**config.mk**
```make
export PLATFORM = asap7
export DESIGN_NAME = scpu_fetch_unit
export DESIGN_NICKNAME = d
export VERILOG_FILES = /design/src/rtl/scpu_pkg.sv /design/src/rtl/scpu_next_pc.sv /design/src/rtl/scpu_fetch_unit.sv
export SDC_FILE = /design/constraint.sdc
export NUM_CORES = 1
export LEC_CHECK = 0
export BUFFER_PORTS_ARGS = -buffer_cell BUFx4_ASAP7_75t_R
export CAP_MARGIN = 20
export CORE_UTILIZATION = 50
export CORNER = WC
export DETAILED_ROUTE_END_ITERATION = 10
export MAX_ROUTING_LAYER = M5
export PLACE_DENSITY = 0.79
export RECOVER_POWER = 25
export SETUP_SLACK_MARGIN = 10.0
export SLEW_MARGIN = 20
export SYNTH_ARGS = -nofsm -noshare
export SYNTH_HDL_FRONTEND = slang
export SYNTH_SLANG_ARGS = --single-unit
```
**constraint.sdc**
```tcl
# times in ps, capacitances in fF
create_clock -name clk -period 650 [get_ports clk]
set_clock_uncertainty 10 [all_clocks]
set_input_delay 32.5 -clock clk [delete_from_list [all_inputs] [get_ports clk]]
set_output_delay 32.5 -clock clk [all_outputs]
set_load 1 [all_outputs]
```
**src/rtl/scpu_pkg.sv**
```systemverilog
// Shared definitions for the single-cycle CPU front end: jump encodings,
// fetch-unit state encoding and the canonical NOP instruction.
package scpu_pkg;

    localparam logic [1:0] JMP_NONE = 2'b00;
    localparam logic [1:0] JMP_JAL  = 2'b01;
    localparam logic [1:0] JMP_JALR = 2'b10;

    typedef enum logic [1:0] {
        FETCH = 2'd0,
        EXEC  = 2'd1,
        HALT  = 2'd2
    } state_t;

    // addi x0, x0, 0
    localparam logic [31:0] NOP_INST = 32'h0000_0013;

endpackage

```
**src/rtl/scpu_next_pc.sv**
```systemverilog
// Combinational next-PC selection from the decoder's jump/branch controls
// and the ALU zero flag, plus the word-alignment check on the result.
module scpu_next_pc
    import scpu_pkg::*;
(
    input  logic [31:0] pc,
    input  logic [31:0] imm,
    input  logic [31:0] rs1_data,
    input  logic [1:0]  jump,
    input  logic        branch,
    input  logic        branch_n,
    input  logic        zero,
    output logic [31:0] target,
    output logic        misaligned
);

    logic [31:0] pc_rel;
    logic [31:0] pc_seq;
    logic [31:0] jalr_sum;
    logic        br_taken;

    assign pc_rel   = pc + imm;
    assign pc_seq   = pc + 32'd4;
    assign jalr_sum = rs1_data + imm;
    // Both branch kinds high at once always resolves to taken.
    assign br_taken = (branch & zero) | (branch_n & ~zero);

    always_comb begin
        target = pc_seq;
        case (jump)
            JMP_JAL:  target = pc_rel;
            JMP_JALR: target = jalr_sum & ~32'h1;
            default:  target = br_taken ? pc_rel : pc_seq;
        endcase
    end

    assign misaligned = |target[1:0];

endmodule

```
**src/rtl/scpu_fetch_unit.sv**
```systemverilog
// PC register and instruction fetch with ready handshake and timeout;
// holds the fetched instruction for the decoder until the datapath commits.
module scpu_fetch_unit #(
    parameter logic [31:0] RESET_PC = 32'h0000_0000,
    parameter int unsigned TIMEOUT  = 16,
    parameter logic [31:0] NOP_INST = scpu_pkg::NOP_INST
) (
    input  logic        clk,
    input  logic        rst,
    output logic        imem_req,
    output logic [31:0] imem_addr,
    input  logic        imem_ready,
    input  logic [31:0] imem_rdata,
    output logic [31:0] inst,
    output logic [4:0]  OPcode,
    output logic [2:0]  Fun3,
    output logic        Fun7,
    output logic        inst_valid,
    output logic [31:0] pc_out,
    output logic [31:0] pc_plus4,
    input  logic        commit,
    input  logic [1:0]  Jump,
    input  logic        Branch,
    input  logic        BranchN,
    input  logic        zero,
    input  logic [31:0] imm,
    input  logic [31:0] rs1_data,
    output logic        misalign,
    output logic        bus_err
);

    import scpu_pkg::*;

    localparam int CNT_W = $clog2(TIMEOUT + 1);
    localparam logic [CNT_W-1:0] CNT_LAST = CNT_W'(TIMEOUT - 1);

    state_t             state_q, state_d;
    logic [31:0]        pc_q, pc_d;
    logic [31:0]        inst_q, inst_d;
    logic               inst_valid_q, inst_valid_d;
    logic               misalign_q, misalign_d;
    logic               bus_err_q, bus_err_d;
    logic [CNT_W-1:0]   cnt_q, cnt_d;

    logic [31:0]        next_target;
    logic               next_misaligned;

    scpu_next_pc u_next_pc (
        .pc         (pc_q),
        .imm        (imm),
        .rs1_data   (rs1_data),
        .jump       (Jump),
        .branch     (Branch),
        .branch_n   (BranchN),
        .zero       (zero),
        .target     (next_target),
        .misaligned (next_misaligned)
    );

    always_ff @(posedge clk) begin
        if (rst) begin
            state_q <= FETCH;
        end else begin
            state_q <= state_d;
        end
    end

    always_comb begin
        state_d = state_q;
        case (state_q)
            FETCH: begin
                if (imem_ready) begin
                    state_d = EXEC;
                end else if (cnt_q == CNT_LAST) begin
                    state_d = HALT;
                end
            end
            EXEC: begin
                if (commit) begin
                    state_d = next_misaligned ? HALT : FETCH;
                end
            end
            HALT:    state_d = HALT;
            default: state_d = FETCH;
        endcase
    end

    always_comb begin
        pc_d         = pc_q;
        inst_d       = inst_q;
        inst_valid_d = inst_valid_q;
        misalign_d   = misalign_q;
        bus_err_d    = bus_err_q;
        cnt_d        = cnt_q;
        case (state_q)
            FETCH: begin
                if (imem_ready) begin
                    inst_d       = imem_rdata;
                    inst_valid_d = 1'b1;
                    cnt_d        = '0;
                end else begin
                    cnt_d = cnt_q + 1'b1;
                    if (cnt_q == CNT_LAST) begin
                        bus_err_d = 1'b1;
                    end
                end
            end
            EXEC: begin
                if (commit) begin
                    inst_valid_d = 1'b0;
                    // A bad target freezes the PC at the faulting instruction.
                    if (next_misaligned) begin
                        misalign_d = 1'b1;
                    end else begin
                        pc_d   = next_target;
                        inst_d = NOP_INST;
                    end
                end
            end
            default: ;
        endcase
    end

    always_ff @(posedge clk) begin
        if (rst) begin
            pc_q         <= RESET_PC;
            inst_q       <= NOP_INST;
            inst_valid_q <= 1'b0;
            misalign_q   <= 1'b0;
            bus_err_q    <= 1'b0;
            cnt_q        <= '0;
        end else begin
            pc_q         <= pc_d;
            inst_q       <= inst_d;
            inst_valid_q <= inst_valid_d;
            misalign_q   <= misalign_d;
            bus_err_q    <= bus_err_d;
            cnt_q        <= cnt_d;
        end
    end

    // Request is gated by rst so it drops in the same cycle reset is raised.
    assign imem_req   = (state_q == FETCH) && !rst;
    assign imem_addr  = pc_q;
    assign inst       = inst_q;
    assign OPcode     = inst_q[6:2];
    assign Fun3       = inst_q[14:12];
    assign Fun7       = inst_q[30];
    assign inst_valid = inst_valid_q;
    assign pc_out     = pc_q;
    assign pc_plus4   = pc_q + 32'd4;
    assign misalign   = misalign_q;
    assign bus_err    = bus_err_q;

endmodule

```
==> load_flow_metrics.sql, run 1 <==
INSERT INTO impl_metrics (metric_group, metric, value, unit) VALUES
('synth', 'synth_area', '131.7', 'um2'),
('timing', 'slew-limit-headroom', '0.4011', ''),
('floorplanning', 'initial_standard_cell_utilization_of_the_core', '0.5105', ''),
('synth', 'synth.yosys.seq_area_share', '0.1638', ''),
('layout', 'fill_cells', '1364', ''),
('timing', 'min_period_over_period', '1.061', ''),
('synth', 'synth_xor_area_frac', '0.1707', ''),
('timing', 'fin_setup_tns', '-209.5', 'ps'),
('grt', 'grt_pass1_vias', '10260', ''),
('detailed_routing', 'drt-vias-per-instance', '7.551', ''),
('synth', 'postSynthNetCount', '1244', ''),
('detailed_routing', 'drt_drc_violations_left', '0', ''),
('worst_setup_path', 'crit-reg2reg-capture', 'imem_addr[30]', ''),
('floorplanning', 'chipWidth', '18.23', 'um'),
('timing', 'whs', '4.125', 'ps'),
('worst_setup_path', 'r2r-start', 'imem_addr[2]', ''),
('floorplanning', 'die_area', '332.4', 'um2'),
('detailed_routing', 'avgRoutedWirePerCell', '2.304', 'um'),
('synth', 'synth_seq_cells', '74', ''),
('timing', 'setup_violations', '10', ''),
('synth', 'netlist_instances', '1137', ''),
('synth', 'synth_compound_gate_area_share', '0.2869', ''),
('place', 'placement.cell_area', '154.5', 'um2'),
('layout', 'antenna-diode-count', '0', ''),
('cts', 'worstSkewPairLatency', '97', 'ps'),
('status', 'status', 'finished, violations left', ''),
('timing', 'least_setup_slack_across_all_paths_after_layout', '-39.54', 'ps'),
('status', 'failed_checks', 'negative setup slack', ''),
('synth', 'synth-warning-count', '1', ''),
('cts', 'clock_tree_buffer_depth', '2', ''),
('detailed_routing', 'routed-via-count', '11190', ''),
('synth', 'synth-adder-area-share', '0.04394', ''),
('detailed_routing', 'detailed_routing_iterations_pass_1', '4', ''),
('grt', 'global_route_wire_length_before_repair', '5139', 'um'),
('cts', 'cts.clk_slew.worst_paths', '38', 'ps'),
('synth', 'synth-simple-area-share', '0.2339', ''),
('synth', 'ys_dominant_reg_cell', 'DFFHQNx1', ''),
('synth', 'post_synth_num_cell_types', '37', ''),
('worst_setup_path', 'timing.reg2reg.setup_slack', '-38', 'ps'),
('layout', 'final_design_area_no_fill', '160.0', 'um2'),
('layout', 'post_route_cells_drive_above_1_share', '0.5843', ''),
('floorplanning', 'coreArea', '258.1', 'um2'),
('worst_setup_path', 'worst_setup_path_end_kind', 'output port', ''),
('detailed_routing', 'drt-total-wl', '3415', 'um'),
('synth', 'mean_instance_size_in_the_synthesized_netlist', '0.1159', 'um2'),
('timing', 'rsz0062_at_grt', 'true', ''),
('worst_setup_path', 'critPathArrivalTime', '647', 'ps'),
('worst_setup_path', 'critical_path.startpoint_type', 'flip-flop', ''),
('power_and_ir_drop', 'ir_worst_vdd', '0.001726', 'V'),
('synth', 'synth-async-reset-ratio', '0', ''),
('worst_setup_path', 'worstRegToRegCells', '11', ''),
('cts', 'clock_tree.htree_level_count', '3', ''),
('timing', 'max_freq', '1450', 'MHz'),
('floorplanning', 'i_o_pin_count', '246', ''),
('place', 'buffer_ports.inserted', '245', ''),
('place', 'gpl.final_weighted_congestion', '0.6593', ''),
('power_and_ir_drop', 'power_density', '2466', 'mW/mm2'),
('grt', 'grt_max_degree', '33', ''),
('cts', 'numCtsBuffers', '9', ''),
('detailed_routing', 'final_antenna_net_count', '0', ''),
('timing', 'period_needed', '689.5', 'ps'),
('place', 'dp_hpwl', '2684', 'um'),
('worst_hold_path', 'min_path_type', 'primary input to flip-flop', ''),
('worst_hold_path', 'worst_hold_startpoint', 'imem_ready', ''),
('worst_setup_path', 'worst-setup-path-type', 'flip-flop to output port', ''),
('floorplanning', 'die_y', '18.23', 'um'),
('layout', 'fin_nets', '1466', ''),
('cts', 'cts.root.buffer_cell', 'BUFx4', ''),
('grt', 'global_route.usage.total', '0.1567', ''),
('layout', 'layout-area-overhead-vs-synth', '21.45', '%'),
('worst_setup_path', 'highest_net_fanout_along_the_worst_path', '4', '');
-- cell families (layout without fill, tap and decap cells) --
| logic type | count (synthesis) | after routing |
|---|---|---|
| AOI/OAI and AO/OA | 315 | 315 |
| buffers and inverters | 223 | 450 |
| and+or+nand+nor | 342 | 342 |
| adders and majority gates | 43 | 43 |
| xor gates and xnor gates | 140 | 140 |
| DFF | 74 | 74 |
-- area by class of cell --
cell class | count | area, um2 | share of cell area
clock buffers | 11 | 1.196 | 0.007473
clock inverters | 5 | 0.4520 | 0.002825
inverters | 102 | 4.476 | 0.02798
multi-input cells | 840 | 96.93 | 0.6059
flip-flops and latches | 74 | 21.58 | 0.1349
well taps | 118 | 3.441 | 0.02151
repair buffers | 332 | 31.92 | 0.1995
-- flip-flops by register name, indices dropped and copies added (netlist names) --
name and flops:
inst_valid 1, bus_err 1, misalign 1, inst 32, cnt_q 5, imem_addr 32
state_q 2
-- routing by layer --
layer	GRT usage	wire, um
M5	0.03042	126
M6	-	0
M4	0.02478	414
M7	-	0
M3	0.2401	1592
M2	0.2905	1281
-- what timing repair did --
action	CTS	global route
gates resized for setup	9	3
setup buffers	4	1
hold buffers	38	0
pin swaps	12	4
endpoints found under the setup margin	16	21
endpoints found under the hold margin	33	0
-- synth_stat cells, types with 10 or more instances --
cell type / number / area, um2
OA211x2: 44 / 5.132
DFFHQNx1: 74 / 21.58
AND3x1: 38 / 3.324
AO21x1: 92 / 8.048
AND2x2: 115 / 10.06
AOI21x1: 18 / 2.100
NOR2x1: 43 / 3.762
XOR2x2: 63 / 10.10
OAI21x1: 14 / 1.633
OR3x1: 20 / 1.750
AO221x1: 35 / 5.103
NAND2x1: 60 / 5.249
XNOR2x2: 75 / 12.03
AND4x1: 15 / 1.531
AO22x1: 12 / 1.575
BUFx2: 121 / 8.821
OR4x1: 10 / 1.021
MAJx2: 41 / 5.380
OA21x2: 53 / 5.409
INVx1: 102 / 4.461
OR2x2: 32 / 2.799
-- power breakdown --
part,switching [W],internal [W]
Clock,0.0000419,0.0000291
Sequential,0.00000526,0.000115
Combinational,0.0000886,0.000113
Total,0.000136,0.000256
-- through the flow --
step / std cells / util / power [W] / setup slack (ps)
2_1_floorplan: 1137 / - / 0.0002724 / -82.85
3_3_place_gp: 1421 / 0.5988 / 0.0003206 / -1.485
3_5_place_dp: 1421 / 0.5988 / 0.0003211 / -9.906
4_1_cts: 1479 / 0.6178 / 0.0003922 / -37.56
5_1_grt: 1482 / 0.6199 / 0.0004062 / -52.56
6_report: 1482 / 0.6199 / 0.0003945 / -39.54
-- worst max-delay path, cell delays in order (launching register included) --
cell,delay [ps]
DFFHQNx1,87
OR4x1,69
OR5x1,79
OR4x1,69
OR4x1,78
OR3x1,58
OR2x2,41
XNOR2x1,36
BUFx4f,34
-- worst min path at each step --
| stage | to |
|---|---|
| after floorplan | inst[0] |
| after global placement | misalign |
| after detailed placement | misalign |
| after CTS | inst[0] |
| after global routing | inst[0] |
| final | cnt_q[4] |
-- cell usage in the layout (no fill, tap or decap), drive strengths merged, types with 14 or more instances in the layout --
cell type / netlist / final
OA21: 53 / 53
OAI21: 14 / 14
DFFHQN: 74 / 74
INV: 102 / 107
AOI21: 18 / 18
AND2: 115 / 115
AO21: 92 / 92
XOR2: 63 / 63
AND4: 15 / 15
MAJ: 41 / 41
BUF: 121 / 343
NAND2: 60 / 60
XNOR2: 77 / 77
OR3: 20 / 20
NOR2: 43 / 43
AO221: 35 / 35
OA211: 44 / 44
OR2: 32 / 32
AND3: 38 / 38
Power figures use the tool's default switching activity.
==> inputs of run 2 (changes only) <==
- PLACE_DENSITY: 0.79 -> 0.81
==> run 2 against run 1 <==
  * The run ends with max-slew violations, negative setup slack unresolved
  * Sequential share of layout area decreased by 0.066 points
  * Clock-buffer cell count unchanged
  * Non-clock buffer count increased by 6
  * Register-to-register slack improved by 29 ps
  * Fmax decreased by 1.7%
  * Power increased by 3.2%
  * Sequential cell count unchanged
  * Via count decreased by 0.82%
  * Cell count increased by 0.40%
  * Highest routed layer unchanged
==> load_flow_metrics.sql, run 2 (synthesized netlist as in run 1, its figures left out) <==
INSERT INTO impl_metrics (metric_group, metric, value, unit) VALUES
('timing', 'setup_violations', '14', ''),
('power_and_ir_drop', 'ir_worst_vdd', '0.002373', 'V'),
('floorplanning', 'die_y', '18.23', 'um'),
('timing', 'max_slew.worst_pin.slew', '402.9', 'ps'),
('status', 'status', 'finished, violations left', ''),
('power_and_ir_drop', 'finalPower', '0.0004071', 'W'),
('detailed_routing', 'detailed_routing_iterations_pass_1', '4', ''),
('cts', 'clock_tree.htree_level_count', '3', ''),
('grt', 'global_route.usage.total', '0.1549', ''),
('grt', 'grt_max_degree', '43', ''),
('layout', 'final_cell_mix', 'BUFx4, AND2x2, INVx1', ''),
('cts', 'cts.root.buffer_cell', 'BUFx4', ''),
('place', 'gpl.final_weighted_congestion', '0.6624', ''),
('timing', 'maxSlewViolCount', '78', ''),
('worst_setup_path', 'worst-setup-path-type', 'flip-flop to output port', ''),
('layout', 'post_route_cells_drive_above_1_share', '0.5876', ''),
('timing', 'rsz0062_at_grt', 'true', ''),
('place', 'buffer_ports.inserted', '245', ''),
('worst_setup_path', 'highest_net_fanout_along_the_worst_path', '3', ''),
('detailed_routing', 'drt_iter0_drc', '213', ''),
('detailed_routing', 'drt-vias-per-instance', '7.458', ''),
('worst_setup_path', 'critical_path.startpoint_type', 'flip-flop', ''),
('place', 'dp_hpwl', '2661', 'um'),
('layout', 'most_frequent_standard_cell_in_the_layout_excluding_fill_and_tap_cells', 'BUFx4', ''),
('detailed_routing', 'final_antenna_net_count', '0', ''),
('floorplanning', 'coreArea', '258.1', 'um2'),
('timing', 'slew-limit-headroom', '-0.2590', ''),
('timing', 'period_needed', '701.4', 'ps'),
('detailed_routing', 'routed-via-count', '11100', ''),
('layout', 'fin_nets', '1472', ''),
('floorplanning', 'rows', '59', ''),
('timing', 'fin_setup_tns', '-283.2', 'ps'),
('floorplanning', 'chipWidth', '18.23', 'um'),
('floorplanning', 'initial_standard_cell_utilization_of_the_core', '0.5105', ''),
('floorplanning', 'die_area', '332.4', 'um2'),
('worst_setup_path', 'r2r-start', 'imem_addr[2]', ''),
('timing', 'least_setup_slack_across_all_paths_after_layout', '-51.44', 'ps'),
('power_and_ir_drop', 'power_density', '2532', 'mW/mm2'),
('layout', 'antenna-diode-count', '0', ''),
('cts', 'tritoncts_num_sinks', '74', ''),
('detailed_routing', 'avgRoutedWirePerCell', '2.267', 'um'),
('grt', 'gr-total-overflow', '0', ''),
('power_and_ir_drop', 'power.static_leakage', '2334', 'nW'),
('layout', 'layout-area-overhead-vs-synth', '22.05', '%'),
('cts', 'clock_tree_buffer_depth', '2', ''),
('detailed_routing', 'drt-total-wl', '3374', 'um'),
('cts', 'numCtsBuffers', '9', ''),
('worst_setup_path', 'critPathArrivalTime', '659', 'ps'),
('timing', 'max_freq', '1426', 'MHz'),
('floorplanning', 'i_o_pin_count', '246', ''),
('worst_setup_path', 'worstPathRequired', '608', 'ps'),
('cts', 'cts.clk_slew.worst_paths', '40', 'ps'),
('worst_setup_path', 'worst_setup_path_end_kind', 'output port', ''),
('worst_hold_path', 'min_path_type', 'primary input to flip-flop', ''),
('timing', 'min_period_over_period', '1.079', ''),
('flow_run', 'timing.max_cap.violations', '0', ''),
('grt', 'global_route_wire_length_before_repair', '5095', 'um'),
('cts', 'cts_tree', 'built', ''),
('detailed_routing', 'drt_drc_violations_left', '0', ''),
('grt', 'grt_pass1_vias', '10320', ''),
('worst_hold_path', 'worst_hold_startpoint', 'imem_rdata[21]', ''),
('cts', 'worstSkewPairLatency', '97', 'ps'),
('worst_setup_path', 'cp-startpoint', 'imem_addr[2]', ''),
('timing', 'timing_hold_violations_final', '0', ''),
('status', 'failed_checks', 'max-slew violations, negative setup slack', '');
==> run 2: cell count changes in the layout (fill, tap and decap cells not counted), sizes merged <==
cell     previous run  this run
INV               107       106
CKINVDC             0         1
BUF               343       349
==> run 2: path summary, 6_finish.rpt <==
kind              slack (ps)            end  depth (start not counted)
setup reg to reg         -10  imem_addr[30]                         10
hold reg to reg           71        bus_err                          1
hold / removal            18       inst[21]                          5
setup / recovery         -51   pc_plus4[31]                          9
==> run 2: what timing repair did <==
item	4_1_cts	5_1_grt
endpoints found under the hold margin	35	0
gates resized for setup	13	5
pin swaps	14	11
setup endpoints to repair	14	26
hold buffers	41	0
gates cloned	0	0
setup buffers	6	7
==> run 2: where the power goes <==
group,switching [W],internal [W],leakage (nW)
sequential,0.00000543,0.000115,197
combinational,0.0000879,0.000112,2100
clock,0.0000438,0.0000405,37.3
==> run 2: final cells by class <==
cell class	instances	area, um2
Multi-Input combinational cell	840	96.93
Sequential cell	74	21.58
Tap cell	118	3.441
Clock buffer	11	1.560
Clock inverter	5	0.6998
Inverter	102	4.505
Timing Repair Buffer	338	32.06
Fill cell	1365	97.29
==> run 2: stage by stage <==
step           setup WS, ps  utilization  instances  instance area, um2  hold slack [ps]
3_5_place_dp         -18.76       0.5980       1419               154.3            71.46
5_1_grt              -69.35       0.6230       1488               160.8            12.58
2_1_floorplan        -82.85            -       1137               131.7            33.14
4_1_cts              -54.40       0.6211       1482               160.3            13.52
6_report             -51.44       0.6230       1488               160.8            17.53
3_3_place_gp         -11.10       0.5980       1419               154.3            68.95
==> run 2: worst max-delay path, cell delays in order (launching register included) <==
cell      delay, ps
DFFHQNx1         86
OR4x1            70
OR5x1            76
OR4x1            69
OR4x1            76
OR3x1            57
OR2x2            41
XNOR2x1          33
BUFx3            31
BUFx6f           25
==> run 2: routing by layer <==
metal / wire [um] / global-route usage
M2: 1238 / 0.2851
M3: 1575 / 0.2395
M4: 442 / 0.02478
M5: 118 / 0.02943
M6: 0 / -
M7: 0 / -
==> inputs of run 3 (changes only) <==
- RECOVER_POWER: 25 -> 100
==> run 3 against run 2 <==
  * The run still ends with max-slew violations, negative setup slack unresolved
  * First-iteration DRC count stayed put
  * Non-clock buffer count stayed put
  * Cell count stayed put
  * Fmax hardly changed
  * Via count is 0.15% higher
  * Sequential share of layout area hardly changed
  * Combinational power hardly changed
  * Design area hardly changed
  * Clock-buffer cell count stayed put
  * Clock power hardly changed
  * Worst setup slack hardly changed
==> load_flow_metrics.sql, run 3 (synthesized netlist as in run 1, its figures left out) <==
INSERT INTO impl_metrics (metric_group, metric, value, unit) VALUES
('floorplanning', 'initial_standard_cell_utilization_of_the_core', '0.5105', ''),
('grt', 'gr-total-overflow', '0', ''),
('worst_setup_path', 'worst_setup_path_end_kind', 'output port', ''),
('power_and_ir_drop', 'power.static_leakage', '2329', 'nW'),
('worst_setup_path', 'stage_delay_of_the_slowest_cell_on_the_critical_path', '86', 'ps'),
('worst_hold_path', 'timing.hold.worst_path_depth', '5', ''),
('detailed_routing', 'routed-via-count', '11120', ''),
('place', 'gpl.final_weighted_congestion', '0.6624', ''),
('grt', 'grt_pass1_vias', '10320', ''),
('timing', 'max_freq', '1426', 'MHz'),
('detailed_routing', 'avgRoutedWirePerCell', '2.269', 'um'),
('timing', 'setup_violations', '14', ''),
('cts', 'worstSkewPairLatency', '97', 'ps'),
('detailed_routing', 'detailed_routing_iterations_pass_1', '4', ''),
('floorplanning', 'i_o_pin_count', '246', ''),
('worst_setup_path', 'timing.reg2reg.setup_slack', '-10', 'ps'),
('floorplanning', 'coreArea', '258.1', 'um2'),
('worst_hold_path', 'worstHoldEndpoint', 'inst[21]', ''),
('timing', 'rsz0062_at_grt', 'true', ''),
('layout', 'antenna-diode-count', '0', ''),
('worst_setup_path', 'crit_chain', 'OR4x1 > OR5x1 > OR4x1 > OR4x1 > OR3x1 > OR2x2 > XNOR2x1 > BUFx3 > BUFx6f', ''),
('timing', 'timing_hold_violations_final', '0', ''),
('layout', 'finish.utilization', '0.6226', ''),
('detailed_routing', 'drt_iter0_drc', '213', ''),
('cts', 'cts_tree', 'built', ''),
('timing', 'slew-limit-headroom', '-0.2482', ''),
('cts', 'clock_tree.htree_level_count', '3', ''),
('worst_setup_path', 'worstPathRequired', '608', 'ps'),
('floorplanning', 'die_area', '332.4', 'um2'),
('timing', 'max_slew.worst_pin.slew', '399.4', 'ps'),
('layout', 'post_route_cells_drive_above_1_share', '0.5861', ''),
('timing', 'min_period_over_period', '1.079', ''),
('grt', 'global_route_wire_length_before_repair', '5095', 'um'),
('status', 'status', 'finished, violations left', ''),
('power_and_ir_drop', 'p_sw', '0.0001370', 'W'),
('timing', 'maxSlewViolCount', '78', ''),
('power_and_ir_drop', 'combPwrFrac', '0.497', ''),
('status', 'failed_checks', 'max-slew violations, negative setup slack', ''),
('detailed_routing', 'drt-vias-per-instance', '7.470', ''),
('cts', 'clock_tree_buffer_depth', '2', ''),
('grt', 'global_route.usage.total', '0.1549', ''),
('detailed_routing', 'final_antenna_net_count', '0', ''),
('detailed_routing', 'highest_metal_used', 'M5', ''),
('timing', 'period_needed', '701.5', 'ps'),
('power_and_ir_drop', 'power_density', '2533', 'mW/mm2'),
('detailed_routing', 'm4RoutedLength', '438', 'um'),
('power_and_ir_drop', 'power.internal', '0.0002676', 'W'),
('worst_setup_path', 'worstRegToRegCells', '10', ''),
('floorplanning', 'chipWidth', '18.23', 'um'),
('worst_setup_path', 'critical_path.startpoint_type', 'flip-flop', ''),
('detailed_routing', 'drt-total-wl', '3377', 'um'),
('place', 'pre_cts_ws', '-18.76', 'ps'),
('cts', 'numCtsBuffers', '9', ''),
('cts', 'cts.root.buffer_cell', 'BUFx4', ''),
('timing', 'least_setup_slack_across_all_paths_after_layout', '-51.46', 'ps'),
('power_and_ir_drop', 'power.share.sequential', '0.296', ''),
('cts', 'cts.clk_slew.worst_paths', '40', 'ps'),
('detailed_routing', 'sum_of_routed_wire_segments_on_m2', '1242', 'um'),
('worst_setup_path', 'r2r-start', 'imem_addr[2]', ''),
('worst_setup_path', 'critPathArrivalTime', '659', 'ps'),
('cts', 'tritoncts_num_sinks', '74', ''),
('worst_setup_path', 'timing.critical_path.buf_inv', '2', ''),
('detailed_routing', 'wl_m3', '1578', 'um'),
('grt', 'grt_max_degree', '43', ''),
('worst_setup_path', 'cp_slowest_cell', 'DFFHQNx1', ''),
('layout', 'fin_nets', '1472', ''),
('layout', 'layout-area-overhead-vs-synth', '21.97', '%'),
('worst_setup_path', 'cp_num_cells', '9', ''),
('power_and_ir_drop', 'power.switching_fraction', '0.3367', ''),
('layout', 'final_cell_mix', 'BUFx4, AND2x2, INVx1', ''),
('worst_hold_path', 'worst_hold_startpoint', 'imem_rdata[21]', ''),
('layout', 'most_frequent_standard_cell_in_the_layout_excluding_fill_and_tap_cells', 'BUFx4', ''),
('worst_setup_path', 'highest_net_fanout_along_the_worst_path', '3', ''),
('place', 'dp_hpwl', '2661', 'um'),
('worst_setup_path', 'crit-reg2reg-capture', 'imem_addr[30]', ''),
('detailed_routing', 'drt_drc_violations_left', '0', ''),
('floorplanning', 'rows', '59', ''),
('power_and_ir_drop', 'ir_worst_vdd', '0.002372', 'V'),
('worst_hold_path', 'min_path_type', 'primary input to flip-flop', ''),
('worst_setup_path', 'worst-setup-path-type', 'flip-flop to output port', ''),
('worst_setup_path', 'path_common_cell', 'OR4x1', ''),
('worst_setup_path', 'path_delay_family', 'simple AND/OR/NAND/NOR gates', ''),
('place', 'buffer_ports.inserted', '245', ''),
('floorplanning', 'die_y', '18.23', 'um'),
('power_and_ir_drop', 'clkPwrFrac', '0.207', ''),
('flow_run', 'timing.max_cap.violations', '0', '');
run 3: cell count changes in the layout (fill, tap and decap cells not counted):
cell | before | now
BUFx2 | 85 | 90
BUFx3 | 9 | 4
INVx1 | 99 | 101
INVx2 | 3 | 1
run 3: final cells by class:
type	count	area, um2
clock buffers	11	1.560
clock inverters	5	0.6998
fillers	1369	97.39
inverters	102	4.476
multi-input cells	840	96.93
flip-flops and latches	74	21.58
well taps	118	3.441
repair buffers	338	31.99
run 3: worst max path at each step:
| stage | slack (ps) | from | end |
|---|---|---|---|
| final | -51 | imem_addr[2] | pc_plus4[31] |
| after global routing | -69 | imem_addr[2] | pc_plus4[31] |
| after CTS | -54 | imem_addr[2] | pc_plus4[31] |
| after detailed placement | -19 | imem_addr[5] | imem_addr[30] |
| after global placement | -11 | imem_addr[5] | imem_addr[30] |
| after floorplan | -83 | imem_addr[2] | imem_addr[27] |
run 3: tightest hold or removal path, stage by stage:
cell,delay [ps]
BUFx2,23
BUFx4,37
NAND2x1,17
OA21x2,27
NOR2x1,11
run 3: metrics by stage:
stage	cells	hold WS, ps	setup TNS, ps	area [um2]	total power (W)
after CTS	1482	13.52	-325.4	160.3	0.0004062
after global placement	1419	68.95	-11.10	154.3	0.0003200
after global routing	1488	12.58	-617.0	160.7	0.0004192
final	1488	17.47	-315.9	160.7	0.0004069
after detailed placement	1419	71.46	-24.47	154.3	0.0003210
after floorplan	1137	33.14	-400.8	131.7	0.0002724
run 3: per-layer routing:
metal,vias up,global-route usage
M1,4319,-
M3,819,0.2395
M7,-,-
M2,5864,0.2851
M4,113,0.02478
M5,0,0.02943
M6,0,-
run 3: repair_timing:
item,CTS,global route
gates resized for setup,13,5
hold endpoints to repair,35,0
setup buffers,6,7
setup endpoints to repair,14,26
pin swaps,14,11
hold buffers,41,0
run 3: power by group through the flow:
stage          logic [W]  registers [W]  clock network [W]
2_1_floorplan   0.000148       0.000124                  0
3_3_place_gp    0.000195       0.000125                  0
3_5_place_dp    0.000196       0.000125                  0
4_1_cts         0.000201       0.000120          0.0000848
5_1_grt         0.000210       0.000121          0.0000883
6_report        0.000202       0.000120          0.0000842
